<file path="config.mk">
export PLATFORM = ihp-sg13g2
export DESIGN_NAME = stream_add_acc_flat
export DESIGN_NICKNAME = d
export VERILOG_FILES = /design/src/rtl/stream_add_acc_pkg.sv /design/src/rtl/stream_add_acc_if.sv /design/src/rtl/stream_add_acc_fifo.sv /design/src/rtl/stream_add_acc.sv /design/src/flat_wrapper.sv
export SDC_FILE = /design/constraint.sdc
export NUM_CORES = 1
export LEC_CHECK = 0
export BUFFER_PORTS_ARGS = -buffer_cell sg13g2_buf_2
export CORE_AREA = 20 20 146 99
export CTS_CLUSTER_SIZE = 8
export DETAILED_ROUTE_END_ITERATION = 7
export DIE_AREA = 0 0 166 119
export PLACE_DENSITY = 0.77
export SETUP_SLACK_MARGIN = 0.1
export SYNTH_ARGS = -nofsm -noshare
export SYNTH_HDL_FRONTEND = slang
export SYNTH_SLANG_ARGS = --single-unit
</file>
<file path="constraint.sdc">
create_clock -name clk -period 3.1 [get_ports clk]
set_input_delay 0.155 -clock clk [delete_from_list [all_inputs] [get_ports clk]]
set_output_delay 0.155 -clock clk [all_outputs]
set_load 0.01 [all_outputs]
</file>
<file path="src/rtl/stream_add_acc_pkg.sv">
// Shared types and helpers for the streaming adder/accumulator.
package stream_add_pkg;

  typedef enum logic {
    MODE_ADD = 1'b0,
    MODE_ACC = 1'b1
  } mode_e;

  // Result width for a w-bit operand add: one carry bit on top.
  function automatic int unsigned RES_W(input int unsigned w);
    return w + 1;
  endfunction

  localparam int unsigned DEF_WIDTH = 4;

  // Output FIFO entry for the default operand width.
  typedef logic [RES_W(DEF_WIDTH)-1:0] fifo_entry_t;

endpackage

</file>
<file path="src/rtl/stream_add_acc_if.sv">
// Producer/consumer stream bundle for stream_add_acc, plus status outputs.
interface stream_add_acc_if #(
  parameter int unsigned WIDTH = 4,
  parameter int unsigned CNT_W = 16
);
  import stream_add_pkg::*;

  logic                       in_valid;
  logic                       in_ready;
  logic [WIDTH-1:0]           a;
  logic [WIDTH-1:0]           b;
  logic                       mode;
  logic                       clr;
  logic                       out_valid;
  logic                       out_ready;
  logic [RES_W(WIDTH)-1:0]    y;
  logic                       ovf;
  logic [CNT_W-1:0]           txn_cnt;

  modport master (
    output in_valid, a, b, mode, clr, out_ready,
    input  in_ready, out_valid, y, ovf, txn_cnt
  );

  modport slave (
    input  in_valid, a, b, mode, clr, out_ready,
    output in_ready, out_valid, y, ovf, txn_cnt
  );

endinterface

</file>
<file path="src/rtl/stream_add_acc_fifo.sv">
// Single-clock FIFO with full/empty; head reads as zero when empty.
module sync_fifo
  import stream_add_pkg::*;
#(
  parameter int unsigned W     = RES_W(DEF_WIDTH),
  parameter int unsigned DEPTH = 4
) (
  input  logic         clk,
  input  logic         rst_n,
  input  logic         i_push,
  input  logic [W-1:0] i_din,
  input  logic         i_pop,
  output logic [W-1:0] o_dout,
  output logic         o_full,
  output logic         o_empty
);

  localparam int unsigned AW = $clog2(DEPTH);

  logic [W-1:0]  r_mem [DEPTH];
  logic [AW-1:0] r_wr;
  logic [AW-1:0] r_rd;
  logic [AW:0]   r_cnt;
  logic          w_push;
  logic          w_pop;

  assign w_push  = i_push && !o_full;
  assign w_pop   = i_pop && !o_empty;
  assign o_full  = (r_cnt == (AW+1)'(DEPTH));
  assign o_empty = (r_cnt == '0);
  assign o_dout  = o_empty ? '0 : r_mem[r_rd];

  // Pointer and occupancy tracking; pointers wrap naturally at DEPTH.
  always_ff @(posedge clk) begin
    if (!rst_n) begin
      r_wr  <= '0;
      r_rd  <= '0;
      r_cnt <= '0;
    end else begin
      if (w_push) r_wr <= r_wr + 1'b1;
      if (w_pop)  r_rd <= r_rd + 1'b1;
      case ({w_push, w_pop})
        2'b10:   r_cnt <= r_cnt + 1'b1;
        2'b01:   r_cnt <= r_cnt - 1'b1;
        default: r_cnt <= r_cnt;
      endcase
    end
  end

  // Storage write; contents need no reset since the head is masked when empty.
  always_ff @(posedge clk) begin
    if (rst_n && w_push) r_mem[r_wr] <= i_din;
  end

endmodule

</file>
<file path="src/rtl/stream_add_acc.sv">
// Streaming adder/accumulator with valid/ready on both sides and an output FIFO.
// Optional feature: STREAM_ADD_SAT_EN saturates ACC overflow instead of wrapping.
module stream_add_acc
  import stream_add_pkg::*;
#(
  parameter int unsigned WIDTH = 4,
  parameter int unsigned DEPTH = 4,
  parameter int unsigned CNT_W = 16
) (
  input logic              clk,
  input logic              rst_n,
  stream_add_acc_if.slave  io_bus
);

  localparam int unsigned RW = RES_W(WIDTH);
  localparam int unsigned SW = WIDTH + 2;

  logic [RW-1:0]    r_acc;
  logic             r_ovf;
  logic [CNT_W-1:0] r_cnt;

  mode_e            w_mode;
  logic             w_full;
  logic             w_empty;
  logic             w_accept;
  logic             w_pop;
  logic [RW-1:0]    w_base;
  logic [SW-1:0]    w_sum;
  logic             w_of;
  logic [RW-1:0]    w_res;
  logic [RW-1:0]    w_acc_nxt;
  logic             w_ovf_nxt;
  logic [RW-1:0]    w_head;

  assign w_mode   = mode_e'(io_bus.mode);
  assign w_accept = io_bus.in_valid && !w_full;
  assign w_pop    = io_bus.out_ready && !w_empty;

  // Result and next accumulator/overflow state for the current cycle.
  always_comb begin
    w_base    = io_bus.clr ? '0 : r_acc;
    w_sum     = SW'(w_base) + SW'(io_bus.a) + SW'(io_bus.b);
    w_of      = 1'b0;
    w_res     = RW'(io_bus.a) + RW'(io_bus.b);
    w_acc_nxt = r_acc;
    w_ovf_nxt = r_ovf;
    if (w_mode == MODE_ACC) begin
      w_of = w_sum[SW-1];
`ifdef STREAM_ADD_SAT_EN
      w_res = w_of ? '1 : w_sum[RW-1:0];
`else
      w_res = w_sum[RW-1:0];
`endif
    end
    if (w_accept && (w_mode == MODE_ACC)) begin
      w_acc_nxt = w_res;
      w_ovf_nxt = io_bus.clr ? w_of : (r_ovf | w_of);
    end else if (io_bus.clr) begin
      w_acc_nxt = '0;
      w_ovf_nxt = 1'b0;
    end
  end

  // Accumulator, sticky overflow and accepted-beat counter.
  always_ff @(posedge clk) begin
    if (!rst_n) begin
      r_acc <= '0;
      r_ovf <= 1'b0;
      r_cnt <= '0;
    end else begin
      r_acc <= w_acc_nxt;
      r_ovf <= w_ovf_nxt;
      if (w_accept) r_cnt <= r_cnt + 1'b1;
    end
  end

  sync_fifo #(
    .W     (RW),
    .DEPTH (DEPTH)
  ) u_fifo (
    .clk     (clk),
    .rst_n   (rst_n),
    .i_push  (w_accept),
    .i_din   (w_res),
    .i_pop   (w_pop),
    .o_dout  (w_head),
    .o_full  (w_full),
    .o_empty (w_empty)
  );

  assign io_bus.in_ready  = !w_full;
  assign io_bus.out_valid = !w_empty;
  assign io_bus.y         = w_head;
  assign io_bus.ovf       = r_ovf;
  assign io_bus.txn_cnt   = r_cnt;

endmodule

</file>
<file path="src/flat_wrapper.sv">
// flat-port wrapper written by rule: the top's interface ports become plain ports
module stream_add_acc_flat import stream_add_pkg::*;
#(
  parameter int unsigned WIDTH = 4,
  parameter int unsigned DEPTH = 4,
  parameter int unsigned CNT_W = 16
)
  (clk, rst_n, io_bus_in_valid, io_bus_a, io_bus_b, io_bus_mode, io_bus_clr, io_bus_out_ready, io_bus_in_ready, io_bus_out_valid, io_bus_y, io_bus_ovf, io_bus_txn_cnt);
  stream_add_acc_if #(.WIDTH(WIDTH), .CNT_W(CNT_W)) io_bus_i ();
  input logic clk;
  input logic rst_n;
  input wire logic [$bits(io_bus_i.in_valid)-1:0] io_bus_in_valid;
  input wire logic [$bits(io_bus_i.a)-1:0] io_bus_a;
  input wire logic [$bits(io_bus_i.b)-1:0] io_bus_b;
  input wire logic [$bits(io_bus_i.mode)-1:0] io_bus_mode;
  input wire logic [$bits(io_bus_i.clr)-1:0] io_bus_clr;
  input wire logic [$bits(io_bus_i.out_ready)-1:0] io_bus_out_ready;
  output wire logic [$bits(io_bus_i.in_ready)-1:0] io_bus_in_ready;
  output wire logic [$bits(io_bus_i.out_valid)-1:0] io_bus_out_valid;
  output wire logic [$bits(io_bus_i.y)-1:0] io_bus_y;
  output wire logic [$bits(io_bus_i.ovf)-1:0] io_bus_ovf;
  output wire logic [$bits(io_bus_i.txn_cnt)-1:0] io_bus_txn_cnt;
  assign io_bus_i.in_valid = io_bus_in_valid;
  assign io_bus_i.a = io_bus_a;
  assign io_bus_i.b = io_bus_b;
  assign io_bus_i.mode = io_bus_mode;
  assign io_bus_i.clr = io_bus_clr;
  assign io_bus_i.out_ready = io_bus_out_ready;
  assign io_bus_in_ready = io_bus_i.in_ready;
  assign io_bus_out_valid = io_bus_i.out_valid;
  assign io_bus_y = io_bus_i.y;
  assign io_bus_ovf = io_bus_i.ovf;
  assign io_bus_txn_cnt = io_bus_i.txn_cnt;
  stream_add_acc #(.WIDTH(WIDTH), .DEPTH(DEPTH), .CNT_W(CNT_W)) u_core (.clk(clk), .rst_n(rst_n), .io_bus(io_bus_i));
endmodule
</file>
Word level (Yosys, flattened, before mapping)

Memory sizes are Yosys's and may differ from the RTL's. A register that Yosys moved wholly into a read port is not among the register bits.
Index checks and enable logic that the tools add are counted.

ROM bits: 0
Output and inout port bits: 24
Input bits: 14
Register bits after elaboration: 29
Bits in writable memories: 20
Latch bits: 0
Memories kept: 1

Multiplexer cells: 13
Divide/modulo/power cells: 0
Reductions and logical operators: 11
Shifts and indexed selects: 0
Equal/unequal tests: 3
Multipliers: 0
Magnitude comparators: 0
Add/sub/neg operators: 8
Bitwise gates (word level): 1

Memories:

| memory              | depth | width | read ports | clocked after Yosys merged registers in | wr ports | line                      | source |
|---|---|---|---|---|---|---|---|
| u_core.u_fifo.r_mem | 4     | 5     | 1          | 1                                       | 1        | stream_add_acc_fifo.sv:20 | `logic [W-1:0] r_mem [DEPTH];` |

Operators by type and width:

| kind                  | number |
|---|---|
| $mux 5                | 4 |
| $add 16x1->16 const B | 1 |
| $add 5x4->6           | 1 |
| $add 6x4->6           | 1 |
| $logic_and 1x1->1     | 6 |
| $mux 1                | 6 |
| $pmux 3 s2            | 1 |
| $add 4x4->5           | 1 |
| $add 2x1->2 const B   | 2 |
| $mux 2                | 2 |
| $reduce_bool 2->1     | 2 |
| $add 3x1->3 const B   | 1 |
| $eq 3x3->1 const B    | 1 |
| $logic_not 3->1       | 1 |
| $sub 3x1->3 const B   | 1 |
| $eq 2x1->1 const B    | 1 |
| $eq 2x2->1 const B    | 1 |
| $logic_not 1->1       | 2 |
| $or 1x1->1            | 1 |

Logic depth before layout (Yosys ltp)

Gate-level depths: netlist of the first run.

Depth in word-level cells: 7
Gate-level depth with buffers: 9
Mapped depth without buffers: 8

Hierarchy

Synthesis of the first run repeated with hierarchy kept, for this count alone.

Cells, all modules: 341
Area total of the unflattened synthesis: 5733.4 sq um

Modules (own cells, without submodules):

| module         | cells each | sequential area each (sq um) | instances | area an instance (sq um) |
|---|---|---|---|---|
| stream_add_acc | 229        | 1077.8                       | 1         | 3153.3 |
| sync_fifo      | 112        | 1420.7                       | 1         | 2580.1 |

Worst setup path after synthesis of the first run

Ideal clock, no wire load.

Kind: input -> register
Start: input port io_bus_b[2]
End: memory u_core.u_fifo.r_mem[1][3] (netlist name)
Setup slack: 1.780 ns
Arrival: 1.198 ns
Cell stages on the path: 8
Path buffers: 0
Data required time: 2.978 ns
Cells stage by stage: xnor2_1 xor2_1 nor2_1 a221oi_1 xor2_1 xor2_1 a21oi_2 mux2_1

Cells in the longest elaborated chain, start to end: 2

RTL lines:

| item                                       | line                                       | source |
|---|---|---|
| from (decl)                                | flat_wrapper.sv:14                         | `input wire logic [$bits(io_bus_i.b)-1:0] io_bus_b;` |
| $add 6x4->6 or $add 4x4->5 (tied branches) | stream_add_acc.sv:42, stream_add_acc.sv:44 |  |
| $mux 5 (*)                                 | stream_add_acc.sv:47                       | `if (w_mode == MODE_ACC) begin` |
| to (decl)                                  | stream_add_acc_fifo.sv:20                  |  |

Mark *: on every way between the ends. The rest lies on a longest branch, timed or not.

Worst setup path after layout of the first run

Start: register u_core.u_fifo.r_cnt[1]
End: register u_core.r_cnt[15], in the netlist u_core.io_bus.txn_cnt[15]

Cells in the longest elaborated chain, start to end: 3

RTL lines:

| item                   | line                      | source |
|---|---|---|
| from (decl)            | stream_add_acc_fifo.sv:23 | `logic [AW:0] r_cnt;` |
| from (signal assigned) | stream_add_acc_fifo.sv:43 | `2'b10: r_cnt <= r_cnt + 1'b1;` |
| from (signal assigned) | stream_add_acc_fifo.sv:44 | `2'b01: r_cnt <= r_cnt - 1'b1;` |
| from (signal assigned) | stream_add_acc_fifo.sv:45 | `default: r_cnt <= r_cnt;` |
| $eq 3x3->1             | stream_add_acc_fifo.sv:29 | `assign o_full = (r_cnt == (AW+1)'(DEPTH));` |
| $logic_not 1->1        | stream_add_acc.sv:36      | `assign w_accept = io_bus.in_valid && !w_full;` |
| $logic_and 1x1->1      | stream_add_acc.sv:36      |  |
| to (signal assigned)   | stream_add_acc.sv:73      | `if (w_accept) r_cnt <= r_cnt + 1'b1;` |
| to (decl)              | stream_add_acc.sv:20      | `logic [CNT_W-1:0] r_cnt;` |

Every way passes these cells.
A chain may end at the register's enable or synchronous reset.

==> summary.md, run 1 <==
| Metric | Value |
|---|---|
| Status | complete, no violations |
| Clk sink count | 51 |
| Placed cell count | 398 |
| WP data arrival | 1.61 ns |
| IO Port Bufs | 37 |
| Die area | 0.0198 mm² |
| Global route overflow | 0 |
| TAP cells | 0 |
| Routed Antenna Nets | 0 |
| Metal4 wire length | roughly 110 µm |
| Die X | 166 µm |
| WL/cell | a little over 20 µm |
| Slew Viols, Final | 0 |
| Tmin final | 1.50 ns |
| Post-CTS Setup Repair Bufs | 0 |
| Final wirelength | 8.44 mm |
| CP required | 3.21 ns |
| DRC viols | 0 |
| Peak Freq | approximately 670 MHz |
| Max_slew headroom | 0.831 |
| Placed Instance Area | 0.00584 mm² |
| Post-synth top area cell | dfrbpq_1 |
| Die Ht | ~120 µm |
| Io pins | 38 |
| Post_cts resized | 0 |
| Final setup skew | 0.00368 ns |
| Cell Chain, Critical Path | nor2_1 > a21oi_2 > nand4_1 > nor3_2 > and4_1 > nand2_1 > xor2_1 > nor2_1 |
| Final setup fails | 0 |
| Initial Util | 0.542 |
| Final TNS setup | 0 ns |
| Pin count of the biggest net entering global routing | 9 |
| Synth top area cells | dfrbpq_1 49%, nor2_1 6.9%, xnor2_1 6.5%, nand2_1 4.7%, xor2_1 4.2% |
| Core area | 0.00951 mm² |
| Initial DRC Count | 66 |
| First-pass GRT wire length | 14.0 mm |
| Setup crit end kind | register |
| H-Tree Level Count | 3 |
| Metal3 WL | 3.97 mm |
| Clock latency at the later pin of the worst-skew pair | 0.23 ns |
| Gr usage total | 0.0603 |
| Number of max-cap violations | 0 |
| Setup ws final | 1.60 ns |
| Drt pass-1 iters | 4 |
| Num rows | 20 |
| Diode count | 0 |
| Design area | 0.00599 mm² |
| CTS Buffer Depth | 2 |
| Unique masters post-synth | 33 |
| Synth Instances | about 310 |
| Vias in the first global route | 2364 |
| Setup slack at placement | 1.54 ns |
| Vias per cell | about 5.5 |
| Worst path most repeated cell | nor2_1 |
| Share of cells above drive strength 1 | 0.126 |
| Yosys warns | 1 |
| RSZ-0062 raised after global routing | no |
| Most frequent cells in the layout | 51 x dfrbpq_1, 51 x tiehi, 49 x nor2_1, 37 x buf_2, 33 x nand2_1 |
| Sequential share of the synthesized area | 0.485 |
| Dominant synthesized flop cell | dfrbpq_1 |
| Detailed placement HPWL | approximately 6.6 mm |
| Root Buffer | buf_4 |
| Worst-margin pin slew | between 0.4 and 0.5 ns |
| Area Growth Syn to Fin | 16.4% |
| Initial antenna violation count | 0 |
| Clock transition at path regs | 0.05 ns |
| Slowest cell on the critical path | dfrbpq_1 |
| Worst min path class | input port to register |
| CP peak stage delay | around 0.24 ns |
| Synth Register Bits | 51 |
| CTS tree | built |
| Critical Path Source Type | register |
| RD Place Congestion | 0.525 |
| CP max FO | 7 |
| Synthesized area | 0.00515 mm² |
| Non-Filler Instances | 412 |
| Final hold violations | 0 |
| FF-to-FF setup slack | 1.60 ns |
| Avg Cell Area, Syn | between 15 and 20 µm² |
| Worst path top cell family by delay | simple AND/OR/NAND/NOR gates |
| Worst setup path category | register to register |
| VDD IR-drop max | 2.75 mV |
| Via count of the routed design | between 2k and 2.5k |
| Synth top area share | 0.485 |
| CTS Hold Bufs | 0 |
| P per Cell Area | between 200 and 300 mW/mm² |
| Hold Slack | about 0.13 ns |
| Nets | approximately 420 |
| Max-fanout violation count | 0 |
| Period utilization | 0.482 |
| TritonCTS Buffers | 9 |
| WP buf/inv | 0 |
| Wire length on Metal2 | 4.36 mm |
| Leakage | 247 nW |
## state kept, by name, summed over array words and instances, names as in the netlist, named ones only
| signal | cells |
|---|---|
| u_core.u_fifo.r_wr | 2 |
| u_core.io_bus.txn_cnt | 16 |
| u_core.u_fifo.r_cnt | 3 |
| u_core.u_fifo.r_mem | 20 |
| u_core.r_acc | 5 |
| u_core.io_bus.ovf | 1 |
| u_core.u_fifo.r_rd | 2 |
## metal layers
| layer | share of wire | track usage |
|---|---|---|
| Metal3 | 0.47 | 0.101 |
| Metal2 | 0.52 | 0.146 |
| Metal5 | 0 | 0 |
| Metal4 | 0.013 | 0 |
## per-stage QoR
step,util,power (mW)
after floorplan,-,1.25
after global placement,0.614,1.32
after detailed placement,0.614,1.33
after CTS,0.630,1.58
after global routing,0.630,1.64
final,0.630,1.57
## worst register-to-register path, stage delays in order, from the launching register on
cell,delay (ns)
dfrbpq_1,0.24
nor2_1,0.09
a21oi_2,0.15
nand4_1,0.24
nor3_2,0.19
and4_1,0.23
nand2_1,0.08
xor2_1,0.10
nor2_1,0.05
## cells in the mapped netlist (4+ instances only)
library cell  number
nor2b_1           11
nor2_1            49
inv_1             11
and2_1             7
dfrbpq_1          51
nand2_1           33
nand3_1            9
a22oi_1            5
xnor2_1           23
buf_1              5
a21oi_1           18
mux2_1             5
xor2_1            15
nand4_1            4
mux4_1             5
nor3_1             5
nand2b_1           5
o21ai_1           24
## power breakdown
| group | switching, mW | internal, mW | total, mW |
|---|---|---|---|
| sequential | 0.0435 | 1.02 | 1.07 |
| combinational | 0.121 | 0.124 | 0.246 |
| clock | 0.144 | 0.112 | 0.256 |
## worst paths after layout
kind	start	cells past startpoint	end
worst max-delay path	u_core.u_fifo.r_cnt[1]$_SDFFE_PN0P_	8	u_core.io_bus.txn_cnt[15]$_SDFFE_PN0P_
worst min-delay path	rst_n	3	u_core.r_acc[3]$_SDFF_PN0_
worst min register to register	u_core.u_fifo.r_mem[2][0]$_DFFE_PP_	2	u_core.u_fifo.r_mem[2][0]$_DFFE_PP_
worst max register to register	u_core.u_fifo.r_cnt[1]$_SDFFE_PN0P_	8	u_core.io_bus.txn_cnt[15]$_SDFFE_PN0P_
## logic make-up (layout without fill, tap and decap cells)
| logic type | Yosys count | after routing | synth area share |
|---|---|---|---|
| compound gates | 54 | 54 | 0.104 |
| xor+xnor | 38 | 38 | 0.107 |
| flops | 51 | 51 | 0.485 |
| other cells | 1 | 51 | 0.00141 |
| buf+inv | 20 | 73 | 0.0296 |
| mux | 10 | 10 | 0.0546 |
| simple gates | 135 | 135 | 0.218 |
## final cells by class
type	count	area, µm²
flip-flops and latches	51	2500
tie cells	51	370
multi-input cells	237	2490
fillers	495	3510
clock buffers	9	131
repair buffers	48	415
clock inverters	5	27.2
inverters	11	59.9
Note: power is estimated with default switching activity, not from simulation.
==> run 2: changes to the inputs <==
--- a/config.mk
+++ b/config.mk
@@ -5,6 +5,7 @@
 export SDC_FILE = /design/constraint.sdc
 export NUM_CORES = 1
 export LEC_CHECK = 0
+export ABC_AREA = 1
 export BUFFER_PORTS_ARGS = -buffer_cell sg13g2_buf_2
 export CORE_AREA = 20 20 146 99
 export CTS_CLUSTER_SIZE = 8
==> constraint.sdc (replaced) <==
create_clock -name clk -period 1.2 [get_ports clk]
set_input_delay 0.06 -clock clk [delete_from_list [all_inputs] [get_ports clk]]
set_output_delay 0.06 -clock clk [all_outputs]
set_load 0.01 [all_outputs]
==> summary.md, run 2 <==
| Metric | Value |
|---|---|
| Critical Path Source Type | register |
| Failing checks | setup timing |
| Initial antenna violation count | 0 |
| Die X | 166 µm |
| CP max FO | 4 |
| Min-delay src | io_bus_in_valid |
| Cell Chain, Critical Path | inv_8 > nor3_2 > nand3_1 > nor3_2 > nand4_1 > nor3_2 > nand3_1 > nand2b_2 > nor2b_2 |
| Share of cells above drive strength 1 | 0.280 |
| Yosys warns | 1 |
| Max_slew headroom | 0.895 |
| Peak Freq | 677 MHz |
| Initial DRC Count | 75 |
| Dominant synthesized flop cell | dfrbpq_1 |
| Clock latency at the later pin of the worst-skew pair | 0.23 ns |
| IO Port Bufs | 37 |
| Worst min path class | input port to register |
| RSZ-0062 raised after global routing | yes |
| Worst setup path category | register to register |
| CTS Hold Bufs | 0 |
| RD Place Congestion | 0.491 |
| DRC viols | 0 |
| Reg-to-reg startpoint | u_core.io_bus.txn_cnt[2]$_SDFFE_PN0P_ |
| Number of flip-flops in the largest register | 20 |
| Post-synth top area cell | dfrbpq_1 |
| H-Tree Level Count | 3 |
| Synth Register Bits | between 50 and 60 |
| Placed cell count | 459 |
| Leading post-synthesis cells by instance count | 53 x nor2_1, 51 x dfrbpq_1, 44 x inv_1 |
| CP peak stage delay | 0.22 ns |
| TritonCTS Buffers | 9 |
| Setup slack at placement | -0.163 ns |
| Area Growth Syn to Fin | 38.5% |
| CTS tree | built |
| Num rows | 20 |
| Non-Filler Instances | 511 |
| Die Ht | 119 µm |
| Worst-margin pin slew | 0.263 ns |
| Setup crit end kind | register |
| Sequential share of the synthesized area | 0.513 |
| Worst path most repeated cell | nor3_2 |
| Fraction of the mapped netlist area in simple logic gates | 0.256 |
| Final setup fails | 22 |
| Synth top area share | 0.513 |
| CTS Buffer Depth | 2 |
| WL/cell | 20.3 µm |
| Diode count | 0 |
| Filler instances | between 400 and 500 |
| XOR/XNOR Fraction of Synth Area | 0.0298 |
| Design area | 0.00674 mm² |
| Leakage | 209 nW |
| Drt pass-1 iters | 4 |
| Clk sink count | 51 |
| Gr usage total | 0.0698 |
| P per Cell Area | 736 mW/mm² |
| Status | finished with violations |
| Unique masters post-synth | 25 |
| Routed Antenna Nets | 0 |
| Metal4 wire length | ~190 µm |
| Detailed placement HPWL | 7.44 mm |
| Pin count of the biggest net entering global routing | 9 |
| WP data arrival | 1.59 ns |
| Synth top area cells | dfrbpq_1 51%, nor2_1 7.9%, a21oi_1 6.9%, nand2_1 6.0%, inv_1 4.9% |
| Final wirelength | ~10 mm |
| Avg Cell Area, Syn | 14.8 µm² |
| Core area | 0.00951 mm² |
| Most frequent cells in the layout | 68 x buf_1, 51 x tiehi, 46 x dfrbpq_1, 45 x buf_2, 40 x nor2_1 |
| Initial Util | 0.512 |
| Main combinational cell family by area after synthesis | simple AND/OR/NAND/NOR gates |
| Io pins | 38 |
| Most common cell in the netlist | nor2_1 |
| Synth Instances | 330 |
| Setup ws final | -0.278 ns |
| Total power | 4.96 mW |
| Final setup skew | 0.00585 ns |
| Metal3 WL | around 4.2 mm |
| Root Buffer | buf_4 |
| Vias in the first global route | 2642 |
| Wire length on Metal2 | around 6 mm |
| Worst path top cell family by delay | simple AND/OR/NAND/NOR gates |
| CP required | 1.31 ns |
| TAP cells | 0 |
| VDD IR-drop max | approximately 9.3 mV |
| Leading cell type in the layout, fill and taps excluded | buf_1 |
| Number of max-cap violations | 0 |
| Synthesized area | 0.00487 mm² |
| Final core utilization | 0.709 |
| Biggest register | u_core.u_fifo.r_mem |
| Max-fanout violation count | 0 |
| First-pass GRT wire length | 16.1 mm |
| Slowest cell on the critical path | dfrbpq_2 |
| Tmin final | 1.48 ns |
| Nets | between 500 and 600 |
| WP buf/inv | 1 |
| Slew Viols, Final | 0 |
| Placed Instance Area | around 0.0060 mm² |
| Final hold violations | 0 |
| Vias per cell | 5.08 |
| Global route overflow | 0 |
| Via count of the routed design | 2598 |
| Compound-Gate Fraction of Synth Area | 0.119 |
| Crit. Startpoint | u_core.io_bus.txn_cnt[2]$_SDFFE_PN0P_ |
| Period utilization | 1.23 |
| Die area | 0.0198 mm² |
| Post-synthesis mux area share | 0.0186 |
| Clock transition at path regs | ~0.05 ns |
-- run 2: cell count changes in the layout (fill, tap and decap cells not counted), sizes merged, moves of 3 or more --
| cell | previous run | this run |
|---|---|---|
| and2 | 7 | 0 |
| or2 | 3 | 0 |
| xor2 | 15 | 1 |
| nand2 | 33 | 42 |
| xnor2 | 23 | 9 |
| a21oi | 21 | 37 |
| nor3 | 7 | 26 |
| nor2b | 12 | 8 |
| nand2b | 5 | 8 |
| nor2 | 49 | 53 |
| a22oi | 5 | 2 |
| buf | 57 | 132 |
| mux4 | 5 | 0 |
| inv | 16 | 50 |
-- run 2: metal layers --
metal | vias up | global-route usage | share of wire
Metal4 | 0 | 0 | 0.018
Metal2 | 1137 | 0.182 | 0.58
Metal1 | 1417 | - | -
Metal5 | - | 0 | 0
Metal3 | 44 | 0.108 | 0.41
-- run 2: per-stage QoR --
| step | hold slack [ns] | TNS, ns |
|---|---|---|
| 6_report | 0.112 | -3.11 |
| 5_1_grt | 0.107 | -6.22 |
| 4_1_cts | 0.129 | -0.946 |
| 3_5_place_dp | 0.274 | -1.15 |
| 3_3_place_gp | 0.273 | -0.442 |
| 2_1_floorplan | 0.205 | -0.215 |
-- run 2: tightest hold or removal path, stage by stage --
cell	delay, ns
buf_2	0.06
nand2_2	0.05
buf_8	0.09
a21oi_1	0.06
-- run 2: cells by family (layout without fill, tap and decap cells) --
| kind of cell | Yosys count | in the layout |
|---|---|---|
| AOI/OAI and AO/OA | 63 | 63 |
| xor gates and xnor gates | 10 | 10 |
| buffers and inverters | 51 | 182 |
| DFF | 51 | 51 |
| muxes | 5 | 5 |
| other | 1 | 51 |
| and+or+nand+nor | 149 | 149 |
-- run 2: area by class of cell --
| cell class | count | area, µm² | area share |
|---|---|---|---|
| Clock buffer | 11 | 145 | 0.0215 |
| Clock inverter | 5 | 27.2 | 0.00404 |
| Inverter | 45 | 283 | 0.0420 |
| Multi-Input combinational cell | 227 | 2300 | 0.341 |
| Sequential cell | 51 | 2510 | 0.372 |
| Tie cell | 51 | 370 | 0.0549 |
| Timing Repair Buffer | 121 | 1110 | 0.165 |
-- run 2: final timing paths --
path                                                               end  slack [ns]  depth (start not counted)
worst max-delay path            u_core.io_bus.txn_cnt[15]$_SDFFE_PN0P_       -0.28                          9
worst min-delay path                u_core.u_fifo.r_wr[0]$_SDFFE_PN0P_        0.11                          4
worst max register to register  u_core.io_bus.txn_cnt[15]$_SDFFE_PN0P_       -0.28                          9
worst min register to register          u_core.io_bus.ovf$_SDFFE_PN0P_        0.28                          2
-- run 2: repair_timing --
action,in CTS,in global routing
setup endpoints to repair,38,51
pin swaps,10,20
setup buffers,23,13
gates cloned,0,0
resized for setup,29,44
hold endpoints to repair,0,0
-- run 2: report_power, final --
part	switching [mW]	internal [mW]	total, mW
Clock	0.383	0.308	0.691
Sequential	0.142	2.83	2.98
Combinational	0.704	0.590	1.29
==> run 3: changes to the inputs <==
--- a/config.mk
+++ b/config.mk
@@ -7,11 +7,13 @@
 export LEC_CHECK = 0
 export ABC_AREA = 1
 export BUFFER_PORTS_ARGS = -buffer_cell sg13g2_buf_2
-export CORE_AREA = 20 20 146 99
+export CELL_PAD_IN_SITES_DETAIL_PLACEMENT = 1
+export CELL_PAD_IN_SITES_GLOBAL_PLACEMENT = 1
+export CORE_AREA = 20 20 162 109
 export CTS_CLUSTER_SIZE = 8
 export DETAILED_ROUTE_END_ITERATION = 7
-export DIE_AREA = 0 0 166 119
-export PLACE_DENSITY = 0.77
+export DIE_AREA = 0 0 182 129
+export PLACE_DENSITY_LB_ADDON = 0.1
 export SETUP_SLACK_MARGIN = 0.1
 export SYNTH_ARGS = -nofsm -noshare
 export SYNTH_HDL_FRONTEND = slang
==> summary.md, run 3 (synthesis results as in run 2) <==
| Metric | Value |
|---|---|
| Setup crit end kind | register |
| Num rows | 22 |
| Drt pass-1 iters | 4 |
| Peak Freq | between 600 and 700 MHz |
| Final hold violations | 0 |
| Metal3 WL | slightly below 5 mm |
| Final core utilization | 0.600 |
| Share of cells above drive strength 1 | 0.320 |
| Critical Path Source Type | register |
| Nets | 541 |
| Final wirelength | 12.1 mm |
| Die area | around 0.023 mm² |
| Max_slew headroom | 0.911 |
| Placed Instance Area | 0.00605 mm² |
| Filler instances | approximately 850 |
| Biggest register | u_core.u_fifo.r_mem |
| Die X | ~180 µm |
| CP max FO | 3 |
| Wire length on Metal2 | 7.15 mm |
| CTS tree | built |
| Worst R2R Path Depth | 17 |
| First-pass GRT wire length | 17.6 mm |
| Leakage | 273 nW |
| Global route overflow | 0 |
| Gr usage total | 0.0655 |
| Worst min path class | input port to register |
| Detailed placement HPWL | 8.23 mm |
| Area Growth Syn to Fin | 45.1% |
| Initial DRC Count | roughly 140 |
| Top Metal Used | Metal5 |
| P per Cell Area | 765 mW/mm² |
| DRC viols | 0 |
| Clock transition at path regs | approximately 0.030 ns |
| Final setup fails | 22 |
| Failing checks | setup timing |
| Routed Antenna Nets | 0 |
| Reg-to-reg startpoint | u_core.io_bus.txn_cnt[2]$_SDFFE_PN0P_ |
| Worst setup path category | register to register |
| Number of max-cap violations | 0 |
| Initial antenna violation count | 0 |
| Vias in the first global route | 2798 |
| Die Ht | 129 µm |
| Slew Viols, Final | 0 |
| Tmin final | 1.48 ns |
| Status | finished with violations |
| Register area | about 0.0025 mm² |
| Setup ws final | -0.275 ns |
| Area of the multi-input gates | 0.00238 mm² |
| Worst R2R End | u_core.io_bus.txn_cnt[5]$_SDFFE_PN0P_ |
| RD Place Congestion | 0.487 |
| Hold Slack | around 0.19 ns |
| RSZ-0062 raised after global routing | yes |
| Number of flip-flops in the largest register | 20 |
| Period utilization | 1.23 |
| IO Port Bufs | 37 |
| Worst-margin pin slew | around 0.22 ns |
| Root Buffer | buf_8 |
| H-Tree Level Count | 3 |
| CTS Buffer Depth | 2 |
| VDD IR-drop max | approximately 7.0 mV |
| Leading cell type in the layout, fill and taps excluded | buf_1 |
| Diode count | 0 |
| Min-delay src | rst_n |
| Io pins | 38 |
| Pin count of the biggest net entering global routing | 9 |
| TritonCTS Buffers | 9 |
| Via count of the routed design | 2676 |
| TAP cells | 0 |
| Clk sink count | 51 |
| CP required | 1.24 ns |
| Final setup skew | ~0.0056 ns |
| Design area | roughly 0.007 mm² |
| Most frequent cells in the layout | 81 x buf_1, 54 x buf_2, 51 x tiehi, 48 x dfrbpq_1, 34 x inv_1 |
| Clock latency at the later pin of the worst-skew pair | 0.18 ns |
| WL/cell | 22.8 µm |
| Vias per cell | 5.03 |
| Max-fanout violation count | 0 |
| Metal4 wire length | 186 µm |
| FF-to-FF setup slack | -0.28 ns |
| Initial Util | 0.414 |
| WP data arrival | ~1.5 ns |
| Core area | roughly 0.012 mm² |
| Hold Crit Depth | 3 |
run 3: cell count changes in the layout (fill, tap and decap cells not counted), sizes merged:
cell and delta:
buf +21
run 3: what timing repair did:
action / CTS / global route
setup buffers: 29 / 17
setup endpoints to repair: 35 / 49
pin swaps: 14 / 19
hold buffers: 0 / 0
gates resized for setup: 41 / 59
run 3: critical path, stage by stage, from the launching register on:
cell,delay [ns]
dfrbpq_2,0.22
inv_8,0.03
nor3_2,0.11
buf_1,0.09
buf_1,0.06
buf_1,0.09
buf_1,0.09
buf_1,0.07
buf_1,0.06
buf_1,0.06
buf_1,0.06
buf_1,0.08
nand2_2,0.07
inv_4,0.04
nand2_2,0.05
inv_2,0.04
nor2_2,0.04
nor3_2,0.09
run 3: routing by layer:
metal,vias up,global-route usage
Metal1,1464,-
Metal2,1180,0.171
Metal5,-,0
Metal3,30,0.101
Metal4,2,0
run 3: worst max-delay path by stage:
stage,from,endpoint,cells past startpoint
floorplan,u_core.io_bus.txn_cnt[2]$_SDFFE_PN0P_,u_core.io_bus.txn_cnt[15]$_SDFFE_PN0P_,9
CTS,u_core.io_bus.txn_cnt[2]$_SDFFE_PN0P_,u_core.io_bus.txn_cnt[15]$_SDFFE_PN0P_,9
global route,u_core.io_bus.txn_cnt[2]$_SDFFE_PN0P_,u_core.io_bus.txn_cnt[5]$_SDFFE_PN0P_,17
finish,u_core.io_bus.txn_cnt[2]$_SDFFE_PN0P_,u_core.io_bus.txn_cnt[5]$_SDFFE_PN0P_,17
detailed placement,u_core.io_bus.txn_cnt[2]$_SDFFE_PN0P_,u_core.io_bus.txn_cnt[15]$_SDFFE_PN0P_,9
global placement,u_core.io_bus.txn_cnt[2]$_SDFFE_PN0P_,u_core.io_bus.txn_cnt[15]$_SDFFE_PN0P_,9
run 3: per-stage QoR:
step / worst slack [ns] / cells / power [mW] / TNS, ns
after floorplan: -0.0957 / 380 / 3.65 / -0.215
after global placement: -0.145 / 470 / 4.05 / -0.753
after detailed placement: -0.183 / 470 / 4.13 / -1.33
after CTS: -0.176 / 515 / 5.23 / -1.32
after global routing: -0.363 / 532 / 5.67 / -5.68
final: -0.275 / 532 / 5.41 / -3.07
run 3: where the power goes:
part | internal [mW] | total (mW) | switching, mW
sequential | 2.84 | 2.98 | 0.133
clock | 0.584 | 1.03 | 0.441
combinational | 0.632 | 1.41 | 0.776
total | 4.06 | 5.41 | 1.35
run 3: layout make-up:
cell class                 count  area share
tie                           51      0.0524
multi-input combinational    227       0.336
clock inverter                 5     0.00385
clock buffer                  11      0.0321
sequential                    51       0.354
inverter                      45      0.0418
timing repair buffer         142       0.179
